[src/rtl/bp_table.sv]
// bp_table: branch-prediction table of saturating up/down counters.
// Lookups from fetch return the selected counter one cycle later; updates
// from execute train one counter, shift the global history and count
// mispredictions. With GSHARE=1 the lookup index is the PC index XORed with
// the global history.
//
// state (per entry) | meaning
// 0                 | strongly not-taken
// 2^(CTR_W-1)-1     | weakly not-taken (reset value)
// 2^(CTR_W-1)       | weakly taken
// 2^CTR_W-1         | strongly taken
module bp_table #(
    parameter int CTR_W  = 2,
    parameter int IDX_W  = 4,
    parameter int GSHARE = 0,
    parameter int STAT_W = 16
) (
    input  logic              clk,
    input  logic              rst,
    input  logic              lookup_valid,
    input  logic [31:0]       lookup_pc,
    output logic              pred_valid,
    output logic              pred_taken,
    output logic [CTR_W-1:0]  pred_ctr,
    output logic [IDX_W-1:0]  pred_idx,
    input  logic              update_valid,
    input  logic [IDX_W-1:0]  update_idx,
    input  logic              update_taken,
    input  logic              update_pred,
    output logic [IDX_W-1:0]  ghr,
    output logic [STAT_W-1:0] mispredicts
);

    localparam int DEPTH = 2 ** IDX_W;

    localparam logic [CTR_W-1:0]  CTR_INIT = {1'b0, {(CTR_W-1){1'b1}}};
    localparam logic [CTR_W-1:0]  CTR_MAX  = {CTR_W{1'b1}};
    localparam logic [CTR_W-1:0]  CTR_ZERO = {CTR_W{1'b0}};
    localparam logic [CTR_W-1:0]  CTR_ONE  = {{(CTR_W-1){1'b0}}, 1'b1};
    localparam logic [STAT_W-1:0] STAT_MAX = {STAT_W{1'b1}};
    localparam logic [STAT_W-1:0] STAT_ONE = {{(STAT_W-1){1'b0}}, 1'b1};

    logic [CTR_W-1:0]  r_table [DEPTH];
    logic [IDX_W-1:0]  r_ghr;
    logic [STAT_W-1:0] r_mis;
    logic              r_pred_valid;
    logic              r_pred_taken;
    logic [CTR_W-1:0]  r_pred_ctr;
    logic [IDX_W-1:0]  r_pred_idx;

    logic [IDX_W-1:0]  w_pc_idx;
    logic [IDX_W-1:0]  w_lookup_idx;
    logic [CTR_W-1:0]  w_lookup_ctr;
    logic [CTR_W-1:0]  w_upd_cur;
    logic [CTR_W-1:0]  w_upd_next;
    logic [IDX_W:0]    w_ghr_shift;
    logic              w_mispredict;
    logic              w_unused_pc;

    // Word-aligned PCs: the low two bits and the bits above the index carry
    // no information for the table.
    assign w_pc_idx    = lookup_pc[IDX_W+1:2];
    assign w_unused_pc = ^{lookup_pc[31:IDX_W+2], lookup_pc[1:0]};

    // Lookup index uses the history as it stood before this edge's update.
    assign w_lookup_idx = (GSHARE != 0) ? (w_pc_idx ^ r_ghr) : w_pc_idx;
    assign w_lookup_ctr = r_table[w_lookup_idx];

    // Concatenate then truncate so the oldest history bit falls off; this
    // form also stays legal for a one-bit history.
    assign w_ghr_shift  = {r_ghr, update_taken};
    assign w_mispredict = update_valid && (update_pred != update_taken);

    // Saturating next value for the entry being trained.
    always_comb begin
        w_upd_cur  = r_table[update_idx];
        w_upd_next = w_upd_cur;
        if (update_taken) begin
            if (w_upd_cur != CTR_MAX) begin
                w_upd_next = w_upd_cur + CTR_ONE;
            end
        end else begin
            if (w_upd_cur != CTR_ZERO) begin
                w_upd_next = w_upd_cur - CTR_ONE;
            end
        end
    end

    // Counter storage: all entries return to weakly not-taken on reset.
    always_ff @(posedge clk or posedge rst) begin
        if (rst) begin
            for (int i = 0; i < DEPTH; i++) begin
                r_table[i] <= CTR_INIT;
            end
        end else if (update_valid) begin
            r_table[update_idx] <= w_upd_next;
        end
    end

    // Global history: newest resolved outcome enters at bit 0.
    always_ff @(posedge clk or posedge rst) begin
        if (rst) begin
            r_ghr <= '0;
        end else if (update_valid) begin
            r_ghr <= w_ghr_shift[IDX_W-1:0];
        end
    end

    // Mispredict statistics, held at the top value instead of wrapping.
    always_ff @(posedge clk or posedge rst) begin
        if (rst) begin
            r_mis <= '0;
        end else if (w_mispredict && (r_mis != STAT_MAX)) begin
            r_mis <= r_mis + STAT_ONE;
        end
    end

    // Prediction register: read-before-write, so a same-cycle update to the
    // same entry is not visible until the next lookup.
    always_ff @(posedge clk or posedge rst) begin
        if (rst) begin
            r_pred_valid <= 1'b0;
            r_pred_taken <= 1'b0;
            r_pred_ctr   <= '0;
            r_pred_idx   <= '0;
        end else begin
            r_pred_valid <= lookup_valid;
            if (lookup_valid) begin
                r_pred_taken <= w_lookup_ctr[CTR_W-1];
                r_pred_ctr   <= w_lookup_ctr;
                r_pred_idx   <= w_lookup_idx;
            end
        end
    end

    assign pred_valid  = r_pred_valid;
    assign pred_taken  = r_pred_taken;
    assign pred_ctr    = r_pred_ctr;
    assign pred_idx    = r_pred_idx;
    assign ghr         = r_ghr;
    assign mispredicts = r_mis;

endmodule

[config.mk]
export PLATFORM = asap7
export DESIGN_NAME = bp_table
export DESIGN_NICKNAME = d
export VERILOG_FILES = /design/src/rtl/bp_table.sv
export SDC_FILE = /design/constraint.sdc
export NUM_CORES = 1
export LEC_CHECK = 0
export BUFFER_PORTS_ARGS = -buffer_cell BUFx2_ASAP7_75t_R
export CAP_MARGIN = 10
export CORE_ASPECT_RATIO = 1.2
export CORE_MARGIN = 0.75
export CORE_UTILIZATION = 56
export CORNER = TC
export DETAILED_ROUTE_END_ITERATION = 12
export PLACE_DENSITY = 0.83
export SETUP_SLACK_MARGIN = 40.0
export SLEW_MARGIN = 20
export SYNTH_ARGS = -nofsm -noshare
export SYNTH_HDL_FRONTEND = slang
export SYNTH_SLANG_ARGS = --single-unit
[constraint.sdc]
# times in ps, capacitances in fF
create_clock -name clk -period 770 [get_ports clk]
set_clock_uncertainty 20 [all_clocks]
set_input_delay 0 -clock clk [delete_from_list [all_inputs] [get_ports clk]]
set_output_delay 0 -clock clk [all_outputs]
set_load 10 [all_outputs]
[asap7_excerpts/config.mk]
# Excerpt of asap7/config.mk
# A value set with ?= is a default, which the design's own settings replace.
export DONT_USE_CELLS          = *x1p*_ASAP7* *xp*_ASAP7*
export DONT_USE_CELLS          += SDF* ICG*
export IO_PLACER_H             ?= M4
export IO_PLACER_V             ?= M5
export PLACE_DENSITY ?= 0.60
export MIN_ROUTING_LAYER       ?= M2
export MIN_CLK_ROUTING_LAYER   ?= M4
export MAX_ROUTING_LAYER       ?= M7
[asap7_excerpts/tech.lef]
# Excerpt of asap7/lef/asap7_tech_1x_201209.lef
LAYER M2
  TYPE ROUTING ;
  DIRECTION HORIZONTAL ;
  WIDTH 0.018 ;
  PITCH 0.045 0.036 ;
END M2
LAYER M3
  TYPE ROUTING ;
  DIRECTION VERTICAL ;
  PITCH 0.036 ;
  WIDTH 0.018 ;
END M3
LAYER M4
  TYPE ROUTING ;
  DIRECTION HORIZONTAL ;
  PITCH 0.048 ;
  WIDTH 0.024 ;
END M4
LAYER M5
  TYPE ROUTING ;
  DIRECTION VERTICAL ;
  PITCH 0.048 ;
  WIDTH 0.024 ;
END M5
LAYER M6
  TYPE ROUTING ;
  DIRECTION HORIZONTAL ;
  PITCH 0.064 ;
  WIDTH 0.032 ;
END M6
LAYER M7
  TYPE ROUTING ;
  DIRECTION VERTICAL ;
  PITCH 0.064 ;
  WIDTH 0.032 ;
  TYPE ROUTING ;
  DIRECTION VERTICAL ;
END M7
# Excerpt of asap7/lef/asap7sc7p5t_28_R_1x_220121a.lef
SITE asap7sc7p5t
  CLASS CORE ;
  SIZE 0.054 BY 0.270 ;
END asap7sc7p5t
[asap7_excerpts/setRC.tcl]
# Excerpt of asap7/setRC.tcl
# kohm/um and fF/um, for estimates until the routed wires are extracted.
set_layer_rc -layer M2 -resistance 4.62311E-02 -capacitance 1.84542E-01
set_layer_rc -layer M3 -resistance 3.63251E-02 -capacitance 1.53955E-01
set_layer_rc -layer M4 -resistance 2.03083E-02 -capacitance 1.89434E-01
set_layer_rc -layer M5 -resistance 1.93005E-02 -capacitance 1.71593E-01
set_layer_rc -layer M6 -resistance 1.18619E-02 -capacitance 1.76146E-01
set_layer_rc -layer M7 -resistance 1.25311E-02 -capacitance 1.47030E-01
set_wire_rc -signal -resistance 3.23151E-02 -capacitance 1.73323E-01
set_wire_rc -clock -resistance 5.13971E-02 -capacitance 1.44549E-01
[asap7_excerpts/cells.lib]
/* An excerpt, not the whole library; the values are those that the flow read. Cells: for some kinds
   of gate, the type with the most total area after synthesis of the first run. It also covers part
   of the worst setup path after synthesis of the first run. Some of that path's arcs have their
   delay table, in full. Units and nominal conditions, the same in each file, are given once. Other
   cells, attributes and tables are omitted. */
/* asap7/lib/NLDM/asap7sc7p5t_OA_RVT_TT_nldm_211120.lib.gz */
library (asap7sc7p5t_OA_RVT_TT_nldm_211120) {
  delay_model : table_lookup;
  capacitive_load_unit (1,ff);
  leakage_power_unit : "1pW";
  time_unit : "1ps";
  voltage_unit : "1V";
  input_threshold_pct_fall : 50;
  input_threshold_pct_rise : 50;
  nom_temperature : 25;
  nom_voltage : 0.7;
  output_threshold_pct_fall : 50;
  output_threshold_pct_rise : 50;
  slew_lower_threshold_pct_fall : 10;
  slew_lower_threshold_pct_rise : 10;
  slew_upper_threshold_pct_fall : 90;
  slew_upper_threshold_pct_rise : 90;
  operating_conditions (PVT_0P7V_25C) {
    process : 1;
    temperature : 25;
    voltage : 0.7;
  }
  lu_table_template (delay_template_7x7_x1) {
    variable_1 : input_net_transition;
    variable_2 : total_output_net_capacitance;
  }
  cell (OA21x2_ASAP7_75t_R) {
    area : 0.10206;
    leakage_power () {
      value : 177.822;
    }
    pin (Y) {
      direction : output;
      function : "(A1 * B) + (A2 * B)";
      max_capacitance : 92.16;
    }
    pin (A1) {
      direction : input;
      capacitance : 0.554684;
    }
    pin (A2) {
      direction : input;
      capacitance : 0.584891;
    }
    pin (B) {
      direction : input;
      capacitance : 0.572654;
    }
  }
  cell (OAI21x1_ASAP7_75t_R) {
    area : 0.11664;
    pin (Y) {
      direction : output;
      function : "(!A1 * !A2) + (!B)";
      max_capacitance : 46.08;
      timing () {
        related_pin : "A1";
        timing_sense : negative_unate;
        timing_type : combinational;
        cell_rise (delay_template_7x7_x1) {
          index_1 ("5, 10, 20, 40, 80, 160, 320");
          index_2 ("0.72, 1.44, 2.88, 5.76, 11.52, 23.04, 46.08");
          values ( \
            "10.3316, 13.1814, 18.8372, 30.0249, 52.3277, 96.8692, 185.869", \
            "11.8486, 14.727, 20.4185, 31.5702, 53.9106, 98.4307, 187.404", \
            "14.9952, 18.023, 23.7343, 34.8714, 57.1136, 101.681, 190.586", \
            "19.4931, 23.4895, 30.292, 41.7025, 63.7443, 108.134, 197.146", \
            "25.6414, 30.8957, 39.9554, 54.438, 77.4349, 121.961, 210.727", \
            "34.0132, 41.0289, 53.0984, 72.1754, 102.44, 149.52, 238.686", \
            "46.4748, 55.475, 71.1027, 96.6761, 136.315, 198.535, 293.891" \
          );
        }
      }
    }
    pin (A1) {
      direction : input;
      capacitance : 1.1124;
    }
    pin (A2) {
      direction : input;
      capacitance : 0.952497;
    }
    pin (B) {
      direction : input;
      capacitance : 1.25069;
    }
  }
}
/* asap7/lib/NLDM/asap7sc7p5t_SEQ_RVT_TT_nldm_220123.lib */
library (asap7sc7p5t_SEQ_RVT_TT_nldm_220123) {
  cell (DFFASRHQNx1_ASAP7_75t_R) {
    area : 0.37908;
    leakage_power () {
      value : 288.555;
    }
    pin (QN) {
      direction : output;
      function : "IQN";
      max_capacitance : 46.08;
    }
    pin (CLK) {
      direction : input;
      capacitance : 0.462899;
    }
    pin (D) {
      direction : input;
      capacitance : 0.561679;
    }
    pin (RESETN) {
      direction : input;
      capacitance : 0.73979;
    }
    pin (SETN) {
      direction : input;
      capacitance : 1.07945;
    }
    ff (IQN,IQNN) {
      clear : "!SETN";
      clocked_on : "CLK";
      next_state : "!D";
      preset : "!RESETN";
    }
  }
}
/* asap7/lib/NLDM/asap7sc7p5t_SIMPLE_RVT_TT_nldm_211120.lib.gz */
library (asap7sc7p5t_SIMPLE_RVT_TT_nldm_211120) {
  lu_table_template (delay_template_7x7_x1) {
    variable_1 : input_net_transition;
    variable_2 : total_output_net_capacitance;
  }
  cell (NAND2x1_ASAP7_75t_R) {
    area : 0.08748;
    leakage_power () {
      value : 91.2355;
    }
    pin (Y) {
      direction : output;
      function : "(!A) + (!B)";
      max_capacitance : 46.08;
    }
    pin (A) {
      direction : input;
      capacitance : 0.990183;
    }
    pin (B) {
      direction : input;
      capacitance : 0.990331;
    }
  }
  cell (OR2x2_ASAP7_75t_R) {
    area : 0.08748;
    pin (Y) {
      direction : output;
      function : "(A) + (B)";
      max_capacitance : 92.16;
      timing () {
        related_pin : "B";
        timing_sense : positive_unate;
        timing_type : combinational;
        cell_rise (delay_template_7x7_x1) {
          index_1 ("5, 10, 20, 40, 80, 160, 320");
          index_2 ("1.44, 2.88, 5.76, 11.52, 23.04, 46.08, 92.16");
          values ( \
            "17.883, 21.28, 27.3658, 38.9761, 61.8587, 107.498, 198.67", \
            "19.582, 23.0386, 29.118, 40.7352, 63.635, 109.222, 200.397", \
            "22.9323, 26.2979, 32.3602, 43.7692, 66.8108, 112.457, 203.633", \
            "28.5069, 31.9444, 38.0688, 49.646, 72.5021, 118.16, 209.345", \
            "36.1369, 39.7059, 45.89, 57.5065, 80.3852, 126.075, 217.271", \
            "46.4171, 50.254, 56.6471, 68.2843, 91.2092, 137.075, 228.201", \
            "60.1183, 64.5641, 71.2658, 83.1138, 105.81, 151.416, 242.608" \
          );
        }
      }
    }
    pin (A) {
      direction : input;
      capacitance : 0.506717;
    }
    pin (B) {
      direction : input;
      capacitance : 0.520764;
    }
  }
}
[Use of the excerpt's cells after synthesis of the first run]
Instances and area
  DFFASRHQNx1: count 59, area 22.366 um2
  NAND2x1: count 85, area 7.436 um2
  OA21x2: count 44, area 4.491 um2
  OR2x2: count 6, area 0.525 um2
  OAI21x1: count 3, area 0.350 um2
  other types (19): count 170, area 15.149 um2
  all cells: count 367, area 50.316 um2

[Worst setup path after synthesis of the first run, arc by arc]
No wires, ideal clock.
Launch
  path type: register -> register
  launch clock arrival: 0.0 ps
Arcs
  DFFASRHQNx1: timing arc CLK -> QN, edge in and out rise -> fall, slew at the input 0.0 ps, load capacitance 2.70 fF, cell delay 64.3 ps
  OR3x1: timing arc B -> Y, edge in and out fall -> fall, slew at the input 36.9 ps, load capacitance 2.86 fF, cell delay 44.3 ps
  OR4x1: timing arc C -> Y, edge in and out fall -> fall, slew at the input 26.3 ps, load capacitance 2.59 fF, cell delay 49.6 ps
  OAI21x1: timing arc A1 -> Y, edge in and out fall -> rise, slew at the input 26.9 ps, load capacitance 4.47 fF, cell delay 32.2 ps
  OR3x1: timing arc C -> Y, edge in and out rise -> rise, slew at the input 47.6 ps, load capacitance 1.99 fF, cell delay 30.2 ps
  OR2x2: timing arc B -> Y, edge in and out rise -> rise, slew at the input 21.2 ps, load capacitance 0.94 fF, cell delay 22.1 ps
  XNOR2x2: timing arc B -> Y, edge in and out rise -> fall, slew at the input 9.9 ps, load capacitance 0.56 fF, cell delay 33.4 ps
At the end point
  data arrival time: 276.1 ps
  required time: 741.2 ps
  setup slack: 465.2 ps

==> results by group, run 1 <==
Status
  – Status: completed

GRT
  – First-pass GRT wire length: roughly 1.6 mm
  – Vias in the first global route: 3525
  – Largest net degree at the start of global routing: 60
  – Overall global routing resource usage: 10.6%
  – Total grt overflow: 0

Power and ir drop
  – Part of the power in registers: 41.9%
  – Power Density: 5110 nW/um2
  – Clock power frac: 18.7%
  – Worst IR Drop VDD: 1.35 mV
  – Switching power share of the total: 39.1%
  – Combinational power share: 39.4%
  – Internal power: 190 uW
  – Switching power: 122 uW
  – Leakage: 0.0419 uW

Clock network
  – CTS tree: built
  – Worst-path clk slew: 30 ps
  – Root buf cell: BUFx2
  – Postcts setup bufs: 0
  – Post-cts resize count: 0
  – H-tree depth: 3
  – Post-CTS Hold Fix Bufs: 38
  – TritonCTS buffer count: 9
  – Worst-Skew Late Latency: 62 ps
  – CTS max path bufs: 2
  – Sinks on Clock Net: 59

Placement
  – Post-DP HPWL: 651 um
  – Placed cell count: 529
  – IO buf count: 41
  – Gpl congestion: 0.562

Yosys
  – Synth area leader: DFFASRHQNx1
  – Syn. warnings: 1
  – Syn_area_per_cell: 0.137 um2
  – XOR/XNOR share of the synthesized area: approximately 3.8%
  – Largest family of logic cells by synthesized area: simple AND/OR/NAND/NOR gates
  – Area contributors post-synth: DFFASRHQNx1, NAND2x1, OA21x2, OA211x2, INVx1
  – Library cells used by synthesis: 24
  – Post-Syn Area: 50.3 um2
  – Compound-cell area share of the yosys netlist: 18.4%
  – Simple-gate share of the synthesized area: 25.3%
  – Adder-cell share of the synthesized area: less than 1%
  – Synth top area share: 44.5%
  – Seq cells post-synth: 59
  – Post-synthesis cell count: 367
  – Sequential share of the synthesized area: between 40% and 50%

STA
  – Max_slew headroom: 38.7%
  – Pins over their slew limit: 0
  – Final worst path period need: 330 ps
  – RSZ-0062 raised after global routing: false
  – Final setup vio count: 0
  – Hold Vio Cnt, Final: 0
  – Setup TNS: 0 ps
  – Worst slew pin tran: 196 ps
  – Final worst-path cycle share: 42.9%
  – Fmax: 3030 MHz

Route
  – WL per Instance: 1.68 um
  – Vias: 3816
  – DRT antenna net count: 0
  – Remaining DRCs: 0
  – DR iter-0 viols: 62
  – Detailed Route WL: 983 um
  – Vias per cell: 6.52
  – Drt pass-1 iters: 4

Setup path
  – Setup CP Type: register to register
  – Max FO, Critical Path: 6
  – CP startpoint kind: register
  – Crit end category: register
  – Critical path arrival: 354 ps
  – Required time worst endpoint: 794 ps

Floorplanning
  – Row count: 38
  – Die X: 10.2 um
  – Core box area: about 90 um2
  – IO Pins: 70
  – Starting density of the core: 56.8%
  – Die Ht: 11.9 um
  – Die area: 121 um2

Hold path
  – Worst hold path type: input port to register

Layout
  – Fill cells: 460
  – Layout cell share with drive strength beyond 1: 40.7%
  – Area of the multi-input gates: 24.2 um2
  – Register area: approximately 22 um2
  – NumNets Final: 546
  – Inserted Diodes: 0
  – P&R area growth vs syn: 21.3%
  – Final Non-Filler Cells: just under 600

Job
  – Max-cap check violation count: 0
worst max-delay path, cell delays in order, from the launching register on:
cell and delay, ps:
DFFASRHQNx1 77, OR3x1 47, OR4x1 52, OAI21x1 37
OR3x1 32, OR2x2 23, XNOR2x2 22
through the flow:
step	hold slack, ps	setup WS, ps	total power, uW	area (um2)	utilization (%)
6_report	3.28	440	312	61.0	68.9
2_1_floorplan	-30.4	465	235	52.9	-
5_1_grt	1.13	433	323	61.0	68.9
4_1_cts	0.107	442	312	60.9	68.7
3_3_place_gp	-2.78	444	250	56.7	64.0
3_5_place_dp	-2.43	440	252	56.7	64.0
registers in the layout (all words and copies together), names as in the netlist:
name / count
r_table: 32
mispredicts: 16
ghr: 4
pred_idx: 4
pred_ctr: 2
pred_valid: 1
power groups by stage:
stage	logic (uW)	clock network (uW)	registers [uW]
floorplan	105	0	131
global placement	117	0	133
detailed placement	118	0	133
CTS	122	58.7	131
global route	128	62.4	133
finish	123	58.2	131
Yosys cell counts:
cell type	n
AND2x2	8
AND3x1	8
AND4x1	1
AND5x1	1
AO21x1	1
BUFx12f	1
BUFx2	10
BUFx6f	3
DFFASRHQNx1	59
INVx1	53
MAJx2	2
NAND2x1	85
NOR2x1	2
NOR3x1	3
OA211x2	32
OA21x2	44
OA33x2	4
OAI21x1	3
OR2x2	6
OR3x1	25
OR4x1	3
TIEHIx1	1
XNOR2x2	11
XOR2x2	1
final timing paths:
path	startpoint	end	slack, ps	depth (start not counted)
worst max-delay path	mispredicts[11]	mispredicts[5]	440	6
worst min-delay path	lookup_pc[3]	pred_idx[1]	3	3
worst max register to register	mispredicts[11]	mispredicts[5]	440	6
worst min register to register	ghr[2]	ghr[3]	45	2
max in group asynchronous	rst	r_table[4]	627	5
min in group asynchronous	rst	mispredicts[13]	4	5
cell usage in the layout (no fill, tap or decap), types with 2 or more instances in the layout:
cell type,n
OR2x2,6
NOR3x1,3
OA211x2,32
XNOR2x2,11
OR3x1,25
DFFASRHQNx1,59
OAI21x1,3
OA21x2,44
MAJx2,2
TIEHIx1,59
AND2x2,8
OR4x1,3
NOR2x1,2
INVx1,52
OA33x2,4
AND3x1,8
NAND2x1,85
BUFx2,94
layout make-up:
cell class                      instances  area share (%)
Multi-Input combinational cell        240            39.6
Sequential cell                        59            36.6
Timing Repair Buffer                   82            9.82
Tie cell                               59            4.23
Inverter                               53            3.82
Tap cell                               76            3.63
Clock buffer                           15            2.17
Clock inverter                          1           0.119
routing by layer:
metal  vias to the layer above  part of all wire, %  wire length [um]  global-route usage [%]
M1                        1428                    -                 -                       -
M2                        2085                   34               335                    23.1
M3                         274                   52               515                    22.5
M4                          29                   11               107                    2.97
M5                           0                  2.4                24                    3.30
M6                           0                    0                 0                       0
M7                           -                    0                 0                       0
cell families after synthesis:
kind of cell,count (synthesis)
buffers and inverters,67
XOR/XNOR,12
adder cells (fa/ha/maj),2
other,1
AND/OR/NAND/NOR,142
AO/OA/AOI/OAI,84
flip-flops,59
Note: power is estimated with default switching activity, not from simulation.
==> run 2: changes to the inputs <==
--- a/config.mk
+++ b/config.mk
@@ -9,10 +9,10 @@
 export CAP_MARGIN = 10
 export CORE_ASPECT_RATIO = 1.2
 export CORE_MARGIN = 0.75
-export CORE_UTILIZATION = 56
+export CORE_UTILIZATION = 51
 export CORNER = TC
 export DETAILED_ROUTE_END_ITERATION = 12
-export PLACE_DENSITY = 0.83
+export PLACE_DENSITY = 0.8
 export SETUP_SLACK_MARGIN = 40.0
 export SLEW_MARGIN = 20
 export SYNTH_ARGS = -nofsm -noshare
==> constraint.sdc (replaced) <==
# times in ps, capacitances in fF
create_clock -name clk -period 280 [get_ports clk]
set_clock_uncertainty 20 [all_clocks]
set_input_delay 0 -clock clk [delete_from_list [all_inputs] [get_ports clk]]
set_output_delay 0 -clock clk [all_outputs]
set_load 10 [all_outputs]
==> run 2 against run 1 <==
The flow now finishes with violations (negative setup slack). Flip-flop and latch count stayed put. Worst hold slack worse by 1.5 ps. Clock power grew to 3.5 times the previous value. Sequential share of layout area is 3.8 points lower. Non-clock buffer count is 56 higher. Global-route usage is 0.37 points higher. Combinational power grew to 3.8 times the previous value. Clock-buffer cell count is 2 lower. Cell count is 11% higher. Design area is 11% higher.
==> results by group, run 2 (same netlist as run 1, synthesis figures left out) <==
STA
  – Setup slack after layout: -7.22 ps
  – Final worst-path cycle share: 103%
  – Max_slew headroom: 61.8%
  – Setup TNS: -90.8 ps
  – Final setup vio count: 28
  – Pins over their slew limit: 0
  – Worst slew pin tran: ~120 ps
  – Fmax: 3480 MHz
  – Final worst path period need: 287 ps
  – Hold Vio Cnt, Final: 0
  – RSZ-0062 raised after global routing: true

Layout
  – P&R area growth vs syn: 35.2%
  – NumNets Final: 604
  – Final Non-Filler Cells: 647
  – Inserted Diodes: 0
  – Layout cell share with drive strength beyond 1: 47.8%
  – Layout Cell Area excl Fill: 68.0 um2
  – Most common cell after layout, fill and taps aside: NAND2x1
  – Max FFs per register: 32
  – Top reg by flops: r_table
  – Most frequent cells in the layout: NAND2x1, BUFx2, BUFx3

Setup path
  – R2R Setup Slk: -7 ps
  – CP startpoint kind: register
  – Critical path arrival: 312 ps
  – Setup CP Type: register to register
  – Crit end category: register
  – Max FO, Critical Path: 3
  – Required time worst endpoint: 304 ps

Placement
  – IO buf count: 41
  – Setup slack at placement: -10.6 ps
  – Post-DP HPWL: 745 um
  – Placed cell count: 586
  – Gpl congestion: approximately 0.57
  – DP Area: 61.8 um2

Floorplanning
  – Core box area: slightly below 100 um2
  – Die Ht: between 10 and 15 um
  – IO Pins: 70
  – Die X: 10.6 um
  – Row count: 40
  – Die area: roughly 130 um2
  – Starting density of the core: between 50% and 60%

Route
  – Vias: 4088
  – WL per Instance: 1.71 um
  – Remaining DRCs: 0
  – Drt pass-1 iters: 3
  – Detailed Route WL: 1.11 mm
  – DRT antenna net count: 0
  – Vias per cell: 6.32
  – DR iter-0 viols: 85

Clock network
  – Worst-path clk slew: 21 ps
  – TritonCTS buffer count: 9
  – CTS max path bufs: 2
  – Worst-Skew Late Latency: 62 ps
  – Root buf cell: BUFx4
  – Sinks on Clock Net: 59
  – H-tree depth: 3
  – CTS tree: built

Power and ir drop
  – Power, Total: 1010 uW
  – Leakage: 0.0535 uW
  – Worst IR Drop VDD: just over 4 mV
  – Power Density: about 15000 nW/um2

GRT
  – Largest net degree at the start of global routing: 34
  – Total grt overflow: 0
  – M3 GRT Util: 24.2%
  – M4 Use GR: just over 2%
  – Vias in the first global route: 3914
  – First-pass GRT wire length: 1.80 mm
  – M2 Resource Use GR: 23.3%
  – Most used routing layer: M3
  – Overall global routing resource usage: 11.0%

Job
  – Max-cap check violation count: 0

Status
  – Failing checks: negative setup slack
  – Status: complete, but fails checks

Hold path
  – Worst hold path type: input port to register
[run 2: cell count changes in the layout (fill, tap and decap cells not counted), sizes merged]
cell / previous run / this run
MAJ: 2 / 4
BUF: 97 / 151
INV: 54 / 56
[run 2: final cells by class]
cell class	count	area, um2
Clock buffer	13	1.57
Clock inverter	3	0.219
Fill cell	466	29.4
Inverter	53	2.39
Multi-Input combinational cell	242	24.8
Sequential cell	59	22.4
Tap cell	80	2.33
Tie cell	59	2.58
Timing Repair Buffer	138	11.8
[run 2: report_power, final]
group	switching, uW	total, uW	internal, uW	leakage [uW]
clock network	94.6	201	107	0.00223
registers	41.7	341	299	0.0110
logic	231	463	232	0.0402
total	367	1010	638	0.0535
[run 2: critical path: stages (launching register included)]
cell	delay [ps]
DFFASRHQNx1	64
OR3x1	37
OR4x1	53
OAI21x1	25
BUFx6f	23
OR3x1	20
XNOR2x2	25
[run 2: through the flow]
| stage | hold WS, ps | util, % |
|---|---|---|
| after floorplan | -30.4 | - |
| after global placement | -2.73 | 63.5 |
| after detailed placement | -2.60 | 63.5 |
| after CTS | 0.0465 | 68.8 |
| after global routing | 1.22 | 69.8 |
| final | 1.77 | 69.8 |
[run 2: timing repair]
item                                    CTS  global route
pin swaps                                20            14
gates resized for setup                   5            21
setup buffers                             7             5
endpoints found under the setup margin   50            55
endpoints found under the hold margin    77             0
hold buffers                             31             0
gates cloned                              2             0
[run 2: routing by layer]
layer	routed length (um)	share of wire [%]
M6	0	0
M5	28	2.5
M3	596	54
M7	0	0
M2	365	33
M4	116	10
[run 2: worst paths after layout]
kind | from | to | cells past startpoint
hold reg to reg | ghr[1] | ghr[2] | 2
min in group asynchronous | rst | r_table[10] | 5
max in group asynchronous | rst | r_table[21] | 6
hold / removal | update_idx[2] | r_table[2] | 5
setup / recovery | mispredicts[12] | mispredicts[2] | 6
setup reg to reg | mispredicts[12] | mispredicts[2] | 6
==> run 3: changes to the inputs <==
--- a/config.mk
+++ b/config.mk
@@ -12,7 +12,7 @@
 export CORE_UTILIZATION = 51
 export CORNER = TC
 export DETAILED_ROUTE_END_ITERATION = 12
-export PLACE_DENSITY = 0.8
+export PLACE_DENSITY = 0.89
 export SETUP_SLACK_MARGIN = 40.0
 export SLEW_MARGIN = 20
 export SYNTH_ARGS = -nofsm -noshare
==> run 3 against run 2 <==
The run still ends with negative setup slack unresolved. First-iteration DRC count is 12% higher. Combinational power is 5.8% higher. Register-to-register slack worse by 4 ps. Total power is 1.9% higher. Non-clock buffer count is 21 higher.
==> results by group, run 3 (same netlist as run 1, synthesis figures left out) <==
Power and ir drop
  – Power, Total: 1020 uW
  – Combinational power share: 47.9%
  – Switching power share of the total: a little under two fifths
  – Leakage: 0.0558 uW
  – Power Density: around 15000 nW/um2
  – Clock power frac: 19.0%
  – Part of the power in registers: 33.1%
  – Internal power: 641 uW
  – Switching power: 383 uW
  – Worst IR Drop VDD: around 4.2 mV

Setup path
  – Levels on crit path: 7
  – Slowest-stage cell, CP: DFFASRHQNx1
  – Setup CP Type: register to register
  – FF-to-FF End: mispredicts[2]
  – R2R depth: 7
  – CP max stage delay: 69 ps
  – Worst Setup SP: mispredicts[3]
  – CP startpoint kind: register
  – CP delay by family, top: simple AND/OR/NAND/NOR gates
  – Required time worst endpoint: roughly 300 ps
  – Worst path buffer plus inverter count: 2
  – Reg2reg start: mispredicts[3]
  – CP most frequent cell: OR3x1
  – Worst setup path end: mispredicts[2]
  – R2R Setup Slk: -11 ps
  – Critical path arrival: 317 ps
  – Max FO, Critical Path: 4
  – Crit end category: register
  – Critical-path cell list: BUFx3 > OR3x1 > OR4x1 > OAI21x1 > BUFx6f > OR3x1 > XNOR2x2

Placement
  – Gpl congestion: approximately 0.58
  – IO buf count: just over 40
  – Placed cell count: 589
  – Post-DP HPWL: 749 um

Layout
  – Layout cell share with drive strength beyond 1: about half
  – Inserted Diodes: 0
  – Final Non-Filler Cells: around 670
  – Max FFs per register: 32
  – Most common cell after layout, fill and taps aside: NAND2x1
  – Register area: 22.4 um2
  – Most frequent cells in the layout: NAND2x1, BUFx3, BUFx2
  – Area of the multi-input gates: around 25 um2
  – Fill cells: 396
  – P&R area growth vs syn: 38.2%
  – NumNets Final: 625
  – Final core occ: 71.4%
  – Top reg by flops: r_table

STA
  – Worst slew pin tran: 119 ps
  – Pins over their slew limit: 0
  – Setup TNS: -108 ps
  – Hold Vio Cnt, Final: 0
  – Final worst-path cycle share: 104%
  – Setup slack after layout: -11.3 ps
  – Final setup vio count: 19
  – RSZ-0062 raised after global routing: true
  – Max_slew headroom: 62.9%
  – Final worst path period need: 291 ps
  – Fmax: approximately 3400 MHz

Route
  – Vias per cell: 6.36
  – Vias: ~4200
  – Detailed Route WL: 1.18 mm
  – DR iter-0 viols: between 90 and 100
  – WL per Instance: 1.77 um
  – DRT antenna net count: 0
  – Drt pass-1 iters: 4
  – Remaining DRCs: 0

Floorplanning
  – Row count: 40
  – Starting density of the core: 51.7%
  – IO Pins: 70
  – Die X: 10.6 um
  – Die Ht: roughly 12 um
  – Core box area: 97.4 um2
  – Die area: 131 um2

Clock network
  – H-tree depth: 3
  – TritonCTS buffer count: 9
  – Sinks on Clock Net: 59
  – CTS tree: built
  – Worst-path clk slew: 22 ps
  – CTS max path bufs: 2
  – Worst-Skew Late Latency: about 62 ps
  – Root buf cell: BUFx4

Hold path
  – Worst hold path type: input port to register
  – Hold path cells: 5

Status
  – Status: complete, but fails checks
  – Failing checks: negative setup slack

GRT
  – Vias in the first global route: 4073
  – Total grt overflow: 0
  – Largest net degree at the start of global routing: 34
  – First-pass GRT wire length: 1.90 mm
  – Overall global routing resource usage: 11.4%

Job
  – Max-cap check violation count: 0
run 3: cell types whose count changed in the layout (fill, tap and decap cells not counted), sizes merged:
| cell | delta |
|---|---|
| BUF | +19 |
| INV | +2 |
run 3: worst min path at each step:
stage / from / to / slack, ps
after floorplan: lookup_valid / pred_valid / -30
after global routing: update_idx[3] / r_table[8] / 2
after CTS: update_idx[3] / r_table[8] / 1
after detailed placement: lookup_valid / pred_valid / -3
after global placement: lookup_valid / pred_valid / -3
final: update_idx[3] / r_table[8] / 2
run 3: metrics by stage:
step,setup WS [ps],area (um2),hold WS (ps)
finish,-11.3,69.5,2.31
global route,-16.5,69.5,1.68
CTS,-3.53,68.8,1.08
detailed placement,-10.7,62.1,-2.54
global placement,-5.71,62.1,-2.96
floorplan,-21.5,52.9,-30.4
run 3: area by class of cell:
| type | instances | area share, % |
|---|---|---|
| multi-input cells | 242 | 35.5 |
| tie cells | 59 | 3.71 |
| inverters | 53 | 3.40 |
| repair buffers | 159 | 19.4 |
| clock buffers | 11 | 1.87 |
| clock inverters | 5 | 0.608 |
| well taps | 80 | 3.35 |
| flip-flops and latches | 59 | 32.2 |
run 3: timing repair:
| action | CTS | global route |
|---|---|---|
| setup buffers | 17 | 5 |
| hold buffers | 39 | 0 |
| cloned | 2 | 0 |
| hold endpoints to repair | 76 | 0 |
| pin swaps | 29 | 13 |
| gates resized for setup | 12 | 14 |
| endpoints found under the setup margin | 50 | 57 |
run 3: power by group through the flow:
| stage | Combinational (uW) | Clock (uW) | Sequential (uW) |
|---|---|---|---|
| floorplan | 288 | 0 | 359 |
| global placement | 414 | 0 | 345 |
| detailed placement | 419 | 0 | 347 |
| CTS | 467 | 193 | 339 |
| global route | 507 | 202 | 341 |
| finish | 490 | 195 | 339 |
run 3: metal layers:
layer  vias up  GRT usage [%]  wire, um
M2        2263           23.3       353
M6           2              0         0
M7           -              0         4
M3         340           26.1       648
M1        1590              -         -
M4          52           2.86       140
M5           2           3.14        36
run 3: worst min-delay path: stages:
cell	delay, ps
BUFx2	13
BUFx2	24
AND2x2	24
NAND2x1	14
OA21x2	26
